==> config.mk <==
export PLATFORM = ihp-sg13g2
export DESIGN_NAME = fetch_stage
export DESIGN_NICKNAME = d
export VERILOG_FILES = /design/src/rtl/fetch_stage_pkg.sv /design/src/rtl/fetch_stage_next_pc.sv /design/src/rtl/fetch_stage.sv
export SDC_FILE = /design/constraint.sdc
export NUM_CORES = 1
export LEC_CHECK = 0
export BUFFER_PORTS_ARGS = -buffer_cell sg13g2_buf_4
export CAP_MARGIN = 5
export CORE_MARGIN = 22
export CORE_UTILIZATION = 50
export DETAILED_ROUTE_END_ITERATION = 12
export PLACE_DENSITY_LB_ADDON = 0.05
export SYNTH_ARGS = -nofsm -noshare
export SYNTH_HDL_FRONTEND = slang
export SYNTH_HIERARCHICAL = 1
export SYNTH_SLANG_ARGS = --single-unit
==> constraint.sdc <==
create_clock -name Clk -period 2.4 [get_ports Clk]
set_clock_uncertainty 0.15 [all_clocks]
set_input_delay 0.36 -clock Clk [delete_from_list [all_inputs] [get_ports Clk]]
set_output_delay 0.36 -clock Clk [all_outputs]
set_load 0.05 [all_outputs]
==> src/rtl/fetch_stage_pkg.sv <==
// Shared constants for the instruction fetch stage: word width, reset/bubble
// values and instruction field positions.
package fetch_stage_pkg;

  localparam int WORD_W = 32;

  localparam logic [WORD_W-1:0] DEFAULT_RESET_PC = 32'h0000_0000;
  localparam logic [WORD_W-1:0] DEFAULT_NOP_WORD = 32'h0000_0000;

  localparam int OPCODE_LSB = 26;
  localparam int OPCODE_W   = 6;
  localparam int FUNCT_LSB  = 0;
  localparam int FUNCT_W    = 6;
  localparam int RT_LSB     = 16;
  localparam int RT_W       = 5;
  localparam int IMM_W      = 16;
  localparam int JIDX_W     = 26;

endpackage

==> src/rtl/fetch_stage_next_pc.sv <==
// Next-PC selection for the fetch stage: hold on stall, otherwise
// JR > J > branch > sequential, with redirects only from a valid ID slot.
module next_pc
  import fetch_stage_pkg::*;
(
  input  logic [WORD_W-1:0] pc,
  input  logic              stall,
  input  logic              branch,
  input  logic              jump,
  input  logic              jump_reg,
  input  logic              id_valid,
  input  logic [WORD_W-1:0] rs_data,
  input  logic [WORD_W-1:0] id_instr,
  input  logic [WORD_W-1:0] id_pc_plus4,
  output logic [WORD_W-1:0] pc_plus4,
  output logic [WORD_W-1:0] pc_next,
  output logic              redirect
);

  logic [WORD_W-1:0] jr_target;
  logic [WORD_W-1:0] j_target;
  logic [WORD_W-1:0] br_target;

  always_comb begin
    pc_plus4  = pc + 32'd4;
    jr_target = {rs_data[WORD_W-1:2], 2'b00};
    j_target  = {id_pc_plus4[WORD_W-1:28], id_instr[JIDX_W-1:0], 2'b00};
    br_target = id_pc_plus4 +
                {{(WORD_W-IMM_W-2){id_instr[IMM_W-1]}}, id_instr[IMM_W-1:0], 2'b00};

    // A request against a bubble is stale; the controller re-issues it later.
    redirect = id_valid & ~stall & (jump_reg | jump | branch);

    pc_next = pc_plus4;
    if (stall) begin
      pc_next = pc;
    end else if (id_valid && jump_reg) begin
      pc_next = jr_target;
    end else if (id_valid && jump) begin
      pc_next = j_target;
    end else if (id_valid && branch) begin
      pc_next = br_target;
    end
  end

endmodule

==> src/rtl/fetch_stage.sv <==
// Instruction fetch stage: PC register, IF/ID pipeline register and a count
// of valid instructions captured. Instruction memory is read combinationally.
module fetch_stage
  import fetch_stage_pkg::*;
#(
  parameter logic [WORD_W-1:0] RESET_PC = DEFAULT_RESET_PC,
  parameter logic [WORD_W-1:0] NOP_WORD = DEFAULT_NOP_WORD
) (
  input  logic                Clk,
  input  logic                Rst,
  input  logic                Stall,
  input  logic                Branch,
  input  logic                Jump,
  input  logic                JumpReg,
  input  logic [WORD_W-1:0]   RsData,
  input  logic [WORD_W-1:0]   IMemData,
  output logic [WORD_W-1:0]   IMemAddr,
  output logic [WORD_W-1:0]   IF_ID_Instr,
  output logic [WORD_W-1:0]   IF_ID_PCPlus4,
  output logic                IF_ID_Valid,
  output logic [OPCODE_W-1:0] OPCode,
  output logic [FUNCT_W-1:0]  Function,
  output logic [RT_W-1:0]     TargetReg,
  output logic [WORD_W-1:0]   FetchCount
);

  logic [WORD_W-1:0] pc_q, pc_d;
  logic [WORD_W-1:0] instr_q, instr_d;
  logic [WORD_W-1:0] pc_plus4_q, pc_plus4_d;
  logic              valid_q, valid_d;
  logic [WORD_W-1:0] count_q, count_d;

  logic [WORD_W-1:0] seq_pc_plus4;
  logic [WORD_W-1:0] sel_pc;
  logic              redirect;

  next_pc u_next_pc (
    .pc          (pc_q),
    .stall       (Stall),
    .branch      (Branch),
    .jump        (Jump),
    .jump_reg    (JumpReg),
    .id_valid    (valid_q),
    .rs_data     (RsData),
    .id_instr    (instr_q),
    .id_pc_plus4 (pc_plus4_q),
    .pc_plus4    (seq_pc_plus4),
    .pc_next     (sel_pc),
    .redirect    (redirect)
  );

  always_comb begin
    pc_d       = pc_q;
    instr_d    = instr_q;
    pc_plus4_d = pc_plus4_q;
    valid_d    = valid_q;
    count_d    = count_q;
    if (!Stall) begin
      pc_d = sel_pc;
      // The word fetched this cycle is on the wrong path after a redirect.
      if (redirect) begin
        instr_d = NOP_WORD;
        valid_d = 1'b0;
      end else begin
        instr_d    = IMemData;
        pc_plus4_d = seq_pc_plus4;
        valid_d    = 1'b1;
        count_d    = count_q + 32'd1;
      end
    end
  end

  always_ff @(posedge Clk or negedge Rst) begin
    if (!Rst) begin
      pc_q       <= RESET_PC;
      instr_q    <= NOP_WORD;
      pc_plus4_q <= '0;
      valid_q    <= 1'b0;
      count_q    <= '0;
    end else begin
      pc_q       <= pc_d;
      instr_q    <= instr_d;
      pc_plus4_q <= pc_plus4_d;
      valid_q    <= valid_d;
      count_q    <= count_d;
    end
  end

  assign IMemAddr      = pc_q;
  assign IF_ID_Instr   = instr_q;
  assign IF_ID_PCPlus4 = pc_plus4_q;
  assign IF_ID_Valid   = valid_q;
  assign FetchCount    = count_q;
  assign OPCode        = instr_q[OPCODE_LSB +: OPCODE_W];
  assign Function      = instr_q[FUNCT_LSB +: FUNCT_W];
  assign TargetReg     = instr_q[RT_LSB +: RT_W];

endmodule

==> results of run 1 <==
-- sequential cells by signal (all words and copies together), names as in the netlist --
register       flops
FetchCount        32
IF_ID_PCPlus4     32
IF_ID_Valid        1
IMemAddr          32
IF_ID_Instr       32
-- final timing paths --
path                       slack, ns  cells past startpoint           start         endpoint
min in group asynchronous       0.04                      1             Rst   FetchCount[24]
min                             0.02                      3    IMemData[15]  IF_ID_Instr[15]
max in group asynchronous       1.37                      4             Rst   IF_ID_Instr[1]
max reg2reg                     0.14                     13     IMemAddr[6]     IMemAddr[27]
min reg2reg                     0.13                      1  FetchCount[31]   FetchCount[31]
max                             0.14                     13     IMemAddr[6]     IMemAddr[27]
-- routing by layer --
metal / up-vias / part of all wire [%]
Metal1: 4374 / -
Metal2: 3959 / 48
Metal3: 269 / 48
Metal4: 6 / 3.7
Metal5: - / 0.065
-- synth_stat cells (6+ instances only) --
cell	count	area, um2
dfrbpq_1	129	6320
nand2_1	124	900
o21ai_1	116	1050
buf_1	82	595
mux2_1	67	1220
nor2_1	66	479
nand2b_1	51	463
xnor2_1	51	740
a21oi_1	45	408
nand3_1	36	327
inv_1	34	185
xor2_1	31	450
a22oi_1	28	304
and2_1	22	200
nand4_1	21	229
nor3_1	19	172
a21o_1	18	229
and4_1	15	218
a221oi_1	14	203
nor2b_1	10	90.7
nor4_1	10	109
and3_1	9	114
buf_2	9	81.6
nor3_2	8	131
or2_1	8	72.6
nand3b_1	6	76.2
or3_1	6	76.2
-- final cells by class --
class                   count  area (um2)  share of cell area, %
multi-input cells         792        8440                   40.3
inverters                  34         185                  0.883
repair buffers            372        4490                   21.4
clock buffers              49        1500                   7.18
flip-flops and latches    129        6320                   30.2
clock inverters             1        5.44                 0.0260
-- stage by stage --
stage	hold slack [ns]	instances	power, mW	cell area [um2]	setup WS (ns)
global placement	0.121	1302	7.41	19000	0.201
global route	0.00370	1377	10.7	21000	0.0111
floorplan	0.256	1051	6.20	15700	0.0680
detailed placement	0.124	1302	7.46	19000	0.181
CTS	0.00322	1376	10.3	20900	0.155
finish	0.0223	1377	10.3	21000	0.143
-- cells by family (layout without fill, tap and decap cells) --
logic type,Yosys count,after routing
DFF,129,129
xor gates and xnor gates,82,82
buffers and inverters,130,456
muxes,67,67
and+or+nand+nor,420,420
AOI/OAI and AO/OA,223,223
-- critical path: stages (launching register included) --
cell and delay (ns):
dfrbpq_1 0.25, and2_2 0.17, and4_1 0.23, nand4_1 0.12, buf_1 0.15, nor3_2 0.13, buf_8 0.11, nand3_1 0.09
xnor2_1 0.14, nor2_1 0.07, a21oi_1 0.07, nand3_1 0.18, o21ai_1 0.14, mux2_1 0.13
-- what timing repair did --
item / CTS / global route
setup endpoints to repair: 0 / 9
setup buffers: 0 / 1
hold buffers: 24 / 0
gates resized for setup: 0 / 5
endpoints found under the hold margin: 24 / 0
-- placed cells by master, fill, tap and decap left out, types with 8 or more instances in the layout --
master,netlist,routed
buf_1,82,129
buf_4,2,214
dfrbpq_1,129,129
nor2_1,66,66
a21oi_1,45,45
inv_1,34,35
a21o_1,18,16
nor3_2,8,8
nor4_1,10,9
and2_1,22,21
nor2b_1,10,9
buf_8,3,34
and3_1,9,9
mux2_1,67,67
nand3_1,36,36
buf_16,0,16
nor3_1,19,19
nand4_1,21,21
a22oi_1,28,28
xnor2_1,51,51
a221oi_1,14,14
xor2_1,31,31
nand2_1,124,124
o21ai_1,116,116
or2_1,8,8
and4_1,15,15
nand2b_1,51,51
dlygate4sd3_1,0,24
-- where the power goes --
part | switching (mW) | total, mW | internal [mW]
combinational | 2.05 | 3.45 | 1.40
clock | 0.837 | 2.81 | 1.97
sequential | 0.484 | 4.05 | 3.57
total | 3.38 | 10.3 | 6.94
==> results.json, run 1 <==
{
  "synth-seq-cells": 129,
  "gp_congestion": 0.603,
  "numCtsBuffers": 49,
  "synth_xor_xnor_area_share_pct": 7.58,
  "grt_max_degree": 17,
  "antenna_found_initial": 0,
  "synth.avg_cell_area_um2": 14.9,
  "yosys.area_share.simple_pct": 24.1,
  "fp.dieH_um": 221,
  "drive_above_1_share_pct": 20.9,
  "ir_drop_mv": 9.18,
  "cts_max_level": 5,
  "drv_fanout": 1,
  "violations": "max-fanout violations",
  "portBuffers": 213,
  "finalHoldViolCount": 0,
  "vias_per_cell": 6.25,
  "grt_usage_pct": 11.8,
  "root_buffer": "buf_8",
  "fmax_mhz": 443,
  "clock_path_buffers": 3,
  "die-area_mm2": 0.0489,
  "max_slew_margin_pct": 81.9,
  "wl_um": 43300,
  "remaining_drc_errors": 0,
  "clkSinkCount": 129,
  "fin_crit_sh_pct": 94.0,
  "critPathArrivalTime_ns": 2.35,
  "fin_util_pct": 68.0,
  "wl_metal3_um": 20700,
  "metal3_usage_pct": 20.3,
  "fillCellCount": 1519,
  "routedWlPerCell_um": 31.5,
  "crit_fanout": 6,
  "status": "finished, violations left",
  "max_cap_viol_count": 0,
  "synth_compound_area_share_pct": 14.2,
  "vias": 8608,
  "grt_pass1_vias": 8858,
  "dr.first_iter.drc_count": 583,
  "synth_cell_types": 35,
  "ys.flop_type": "dfrbpq_1",
  "io_pins": 216,
  "syn_area_mm2": 0.0157,
  "top_usage_layer": "Metal2",
  "rsz0062_at_grt": "false",
  "hpwl_um": 34700,
  "synthesis.nets": 1121,
  "endpoint_kind": "flip-flop",
  "taps": 0,
  "use_metal2_pct": 27.6,
  "synthMuxAreaShare_pct": 7.74,
  "setup.worst_path.start_class": "flip-flop",
  "setup-tns-final_ns": 0,
  "slew_violations": 0,
  "start_util_pct": 51.0,
  "synth_seq_area_share_pct": 40.2,
  "p_leak_nw": 783,
  "worstSetupPathType": "flip-flop to flip-flop",
  "period_minus_slack_ns": 2.26,
  "nNetsFinal": 1448,
  "synth_warnings": 4,
  "grt_pass1_wl_um": 64900,
  "syn2layout_area_growth_pct": 33.4,
  "synth_comb_area_leader": "simple AND/OR/NAND/NOR gates",
  "dr_wl_metal4_um": 1620,
  "powerDensity_mw_per_mm2": 492,
  "die_w_um": 221,
  "use_metal4_pct": 0.0456,
  "ant_nets": 0,
  "cts_tree": "done",
  "antennaDiodeCount": 0,
  "insertion_delay_ns": 0.37,
  "min_path_type": "input port to flip-flop",
  "drt-metal2-wl_um": 20900,
  "grt-ovfl-total": 0,
  "rows": 46,
  "tightest_slew_ns": 0.454,
  "coreArea_mm2": 0.0308,
  "path_clk_slew_ns": 0.03,
  "setup_violations": 0,
  "syn_inst": 1051,
  "cp.required_ns": 2.49,
  "first_pass_iters": 5
}
(Power assumes the default switching activity.)
==> inputs of run 2 (changes only) <==
--- a/config.mk
+++ b/config.mk
@@ -8,7 +8,7 @@
 export BUFFER_PORTS_ARGS = -buffer_cell sg13g2_buf_4
 export CAP_MARGIN = 5
 export CORE_MARGIN = 22
-export CORE_UTILIZATION = 50
+export CORE_UTILIZATION = 51
 export DETAILED_ROUTE_END_ITERATION = 12
 export PLACE_DENSITY_LB_ADDON = 0.05
 export SYNTH_ARGS = -nofsm -noshare
==> results.json, run 2 (same netlist as run 1, synthesis figures left out) <==
{
  "status": "finished, violations left",
  "violations": "max-fanout violations",
  "taps": 0,
  "ir_drop_mv": 10.1,
  "critPathTopFamily": "compound AO/OA/AOI/OAI gates",
  "insertion_delay_ns": 0.38,
  "antenna_found_initial": 0,
  "p_clk_share_pct": 27.3,
  "gp_congestion": 0.613,
  "layout_commonest_cell": "buf_4",
  "max_stage_delay_ns": 0.22,
  "fp.dieH_um": 219,
  "nNetsFinal": 1449,
  "hpwl_um": 33600,
  "first_pass_iters": 6,
  "numCtsBuffers": 49,
  "grt_usage_pct": 11.5,
  "fillCellCount": 1486,
  "coreArea_mm2": 0.0305,
  "top_usage_layer": "Metal2",
  "vias_per_cell": 6.25,
  "vias": 8612,
  "use_metal2_pct": 25.8,
  "crit_buf_inv": 2,
  "routedWlPerCell_um": 30.4,
  "remaining_drc_errors": 0,
  "p_int_mw": 6.94,
  "reg2reg_depth": 13,
  "grt_max_degree": 17,
  "fin_crit_sh_pct": 95.0,
  "drv_fanout": 1,
  "setup.worst_path.start_class": "flip-flop",
  "rsz0062_at_grt": "false",
  "slew_violations": 0,
  "cp.required_ns": 2.51,
  "root_buffer": "buf_8",
  "critical-path-slowest-cell": "dfrbpq_1",
  "worstSetupPathType": "flip-flop to flip-flop",
  "setup_violations": 0,
  "rows": 46,
  "dr.first_iter.drc_count": 540,
  "syn2layout_area_growth_pct": 33.3,
  "layout.cells.non_filler": 1378,
  "wl_um": 41900,
  "start_util_pct": 51.6,
  "drive_above_1_share_pct": 21.0,
  "fin_util_pct": 68.7,
  "crit_fanout": 5,
  "clock_path_buffers": 3,
  "p_switching_mw": 3.35,
  "die_w_um": 219,
  "fmax_mhz": 439,
  "path_clk_slew_ns": 0.02,
  "p_sw_share_pct": 32.6,
  "cts_max_level": 5,
  "cts_tree": "done",
  "io_pins": 216,
  "finalHoldViolCount": 0,
  "powerDensity_mw_per_mm2": 492,
  "power_mw": 10.3,
  "p_leak_nw": 761,
  "max_slew_margin_pct": 86.6,
  "die-area_mm2": 0.0482,
  "seqPwrFrac_pct": 39.2,
  "max_cap_viol_count": 0,
  "portBuffers": 213,
  "tightest_slew_ns": 0.336,
  "critPathArrivalTime_ns": 2.39,
  "min_path_type": "input port to flip-flop",
  "placedCellCount": 1302,
  "setup-tns-final_ns": 0,
  "ant_nets": 0,
  "worst_slack_ns": 0.121,
  "period_minus_slack_ns": 2.28,
  "pre_cts_ws_ns": 0.149,
  "cp_cell_sequence": "a22oi_1, or3_1, and3_1, nor2_1, o21ai_1, buf_1, a21o_1, buf_1, and4_1, a22oi_1, xor2_1, a221oi_1, mux2_1",
  "endpoint_kind": "flip-flop",
  "grt_pass1_vias": 8702,
  "antennaDiodeCount": 0,
  "grt_pass1_wl_um": 62200,
  "holdPathStages": 3,
  "use_metal4_pct": 0.322,
  "cp_num_cells": 13,
  "p_comb_share_pct": 33.4,
  "grt-ovfl-total": 0,
  "final_cell_mix": "213 x buf_4, 129 x dfrbpq_1, 129 x buf_1",
  "clkSinkCount": 129,
  "metal3_usage_pct": 20.3,
  "r2r_slack_ns": 0.12
}
[run 2: final cells by class]
cell class	instances	area, um2	share of cell area, %
Clock buffer	49	1500	7.19
Clock inverter	1	5.44	0.0260
Inverter	34	185	0.884
Multi-Input combinational cell	792	8450	40.4
Sequential cell	129	6320	30.2
Timing Repair Buffer	373	4470	21.4
[run 2: worst reg2reg max path: stages, from the launching register on]
cell,delay (ns)
dfrbpq_1,0.22
a22oi_1,0.12
or3_1,0.14
and3_1,0.20
nor2_1,0.07
o21ai_1,0.18
buf_1,0.12
a21o_1,0.18
buf_1,0.12
and4_1,0.20
a22oi_1,0.09
xor2_1,0.12
a221oi_1,0.14
mux2_1,0.12
[run 2: path summary, 6_finish.rpt]
check	to	startpoint
max	IMemAddr[24]	IF_ID_Instr[1]
min	IF_ID_Instr[0]	IMemData[0]
max reg2reg	IMemAddr[24]	IF_ID_Instr[1]
min reg2reg	FetchCount[31]	FetchCount[31]
max in group asynchronous	FetchCount[31]	Rst
min in group asynchronous	FetchCount[6]	Rst
[run 2: per-layer routing]
metal | wire (um) | vias to the layer above | part of all wire, %
Metal4 | 1800 | 4 | 4.3
Metal5 | 6 | - | 0.014
Metal3 | 20900 | 271 | 50
Metal2 | 19200 | 3948 | 46
Metal1 | - | 4389 | -
[run 2: repair_timing]
| action | 4_1_cts | 5_1_grt |
|---|---|---|
| gates resized for setup | 0 | 4 |
| endpoints found under the setup margin | 0 | 4 |
| hold endpoints to repair | 19 | 3 |
| hold buffers | 20 | 2 |
| setup buffers | 0 | 4 |
[run 2: power groups by stage]
stage | logic, mW | clock network [mW] | registers [mW]
3_3_place_gp | 3.37 | 0 | 4.05
6_report | 3.44 | 2.81 | 4.04
2_1_floorplan | 1.48 | 0 | 4.72
5_1_grt | 3.67 | 2.94 | 4.11
3_5_place_dp | 3.40 | 0 | 4.06
4_1_cts | 3.43 | 2.83 | 4.04
[run 2: metrics by stage]
step / area [um2] / hold WS, ns
6_report: 20900 / 0.0241
5_1_grt: 20900 / 0.00689
4_1_cts: 20800 / 0.0000997
3_5_place_dp: 19000 / 0.127
3_3_place_gp: 19000 / 0.122
2_1_floorplan: 15700 / 0.256
==> inputs of run 3 (changes only) <==
--- a/config.mk
+++ b/config.mk
@@ -7,8 +7,9 @@
 export LEC_CHECK = 0
 export BUFFER_PORTS_ARGS = -buffer_cell sg13g2_buf_4
 export CAP_MARGIN = 5
+export CORE_ASPECT_RATIO = 1.2
 export CORE_MARGIN = 22
-export CORE_UTILIZATION = 51
+export CORE_UTILIZATION = 45
 export DETAILED_ROUTE_END_ITERATION = 12
 export PLACE_DENSITY_LB_ADDON = 0.05
 export SYNTH_ARGS = -nofsm -noshare
==> results.json, run 3 (same netlist as run 1, synthesis figures left out) <==
{
  "holdPathStages": 3,
  "rows": 53,
  "grt_max_degree": 17,
  "whs_ns": 0.0223,
  "cp.required_ns": 2.50,
  "grt_pass1_wl_um": 64200,
  "portBuffers": 213,
  "drt-metal2-wl_um": 20900,
  "fmax_mhz": 436,
  "clock_path_buffers": 3,
  "antenna_found_initial": 0,
  "gp_congestion": 0.571,
  "worst_slack_ns": 0.109,
  "cts_tree": "done",
  "final_cell_mix": "215 x buf_4, 129 x dfrbpq_1, 126 x buf_1",
  "wl_metal3_um": 20300,
  "status": "finished, violations left",
  "setup-tns-final_ns": 0,
  "fin_util_pct": 61.3,
  "min_path_type": "input port to flip-flop",
  "endpoint_kind": "flip-flop",
  "fin_crit_sh_pct": 95.5,
  "ant_nets": 0,
  "fp.dieH_um": 249,
  "crit_fanout": 8,
  "start_util_pct": 46.0,
  "coreArea_mm2": 0.0341,
  "routedWlPerCell_um": 31.1,
  "setup.worst_path.start_class": "flip-flop",
  "drv_fanout": 1,
  "io_pins": 216,
  "regToRegStartpoint": "IF_ID_Instr[8]",
  "final_area_mm2": 0.0209,
  "hp-start": "IMemData[9]",
  "insertion_delay_ns": 0.37,
  "r2r_end": "IMemAddr[24]",
  "first_pass_iters": 5,
  "period_minus_slack_ns": 2.29,
  "taps": 0,
  "r2r_slack_ns": 0.11,
  "die_w_um": 215,
  "dr.first_iter.drc_count": 436,
  "cts_max_level": 5,
  "dpl-instance-area_mm2": 0.0191,
  "p_leak_nw": 974,
  "drive_above_1_share_pct": 21.1,
  "violations": "max-fanout violations",
  "max_slew_margin_pct": 83.0,
  "numCtsBuffers": 49,
  "syn2layout_area_growth_pct": 33.3,
  "ir_drop_mv": 28.9,
  "root_buffer": "buf_8",
  "path_clk_slew_ns": 0.02,
  "max_cap_viol_count": 0,
  "hpwl_um": 34500,
  "grt_pass1_vias": 8902,
  "placedCellCount": 1305,
  "setup_violations": 0,
  "critPathArrivalTime_ns": 2.39,
  "power_mw": 10.3,
  "die-area_mm2": 0.0533,
  "finalHoldViolCount": 0,
  "remaining_drc_errors": 0,
  "layout_commonest_cell": "buf_4",
  "grt-ovfl-total": 0,
  "worstSetupPathType": "flip-flop to flip-flop",
  "reg2reg_depth": 12,
  "pre_cts_ws_ns": 0.106,
  "powerDensity_mw_per_mm2": 491,
  "clkSinkCount": 129,
  "vias": 8606,
  "grt_usage_pct": 10.8,
  "tightest_slew_ns": 0.425,
  "min_to": "IF_ID_Instr[9]",
  "layout.cells.non_filler": 1377,
  "dr_wl_metal4_um": 1640,
  "vias_per_cell": 6.25,
  "nNetsFinal": 1448,
  "wl_um": 42800,
  "slew_violations": 0,
  "rsz0062_at_grt": "true",
  "antennaDiodeCount": 0
}
[run 3: cell types whose count changed in the layout (fill, tap and decap cells not counted)]
cell,before,now
buf_8,33,35
nor2b_2,2,1
nor4_1,9,10
dlygate4sd3_1,22,20
nor2b_1,9,10
buf_1,129,126
nor4_2,3,2
a21oi_2,3,2
buf_4,213,215
a21oi_1,44,45
[run 3: worst max path at each step]
stage                   start            to  slack [ns]  depth (start not counted)
2_1_floorplan     IMemAddr[3]  IMemAddr[30]        0.07                         12
3_3_place_gp   IF_ID_Instr[8]  IMemAddr[24]        0.12                         12
3_5_place_dp   IF_ID_Instr[8]  IMemAddr[24]        0.11                         12
4_1_cts        IF_ID_Instr[8]  IMemAddr[24]         0.1                         12
5_1_grt        IF_ID_Instr[8]  IMemAddr[24]       -0.02                         12
6_report       IF_ID_Instr[8]  IMemAddr[24]        0.11                         12
[run 3: metal layers]
layer   share of wire, %  global-route usage (%)
Metal5             0.077                       0
Metal4               3.8                  0.0917
Metal3                47                    18.3
Metal2                49                    25.4
[run 3: worst max-delay path: stages (launching register included)]
cell and delay [ns]:
dfrbpq_1 0.25, or2_1 0.14, a21oi_1 0.16, or2_1 0.16
nor2b_1 0.10, nor3_1 0.18, a21o_2 0.21, buf_2 0.13
and4_1 0.19, a22oi_1 0.09, xor2_1 0.11, a221oi_1 0.16
mux2_1 0.14
[run 3: final cells by class]
type	instances	area, um2
clock inverters	1	5.44
flip-flops and latches	129	6320
inverters	34	185
repair buffers	372	4490
fillers	1859	13200
clock buffers	49	1500
multi-input cells	792	8430
[run 3: repair_timing]
action | in CTS | in global routing
setup buffers | 0 | 2
endpoints found under the hold margin | 18 | 2
hold buffers | 18 | 2
resized for setup | 0 | 1
setup endpoints to repair | 0 | 7
[run 3: power by group]
group / switching [mW] / total, mW / internal [mW]
sequential: 0.458 / 4.03 / 3.57
combinational: 2.07 / 3.47 / 1.40
clock: 0.803 / 2.78 / 1.97
total: 3.33 / 10.3 / 6.94
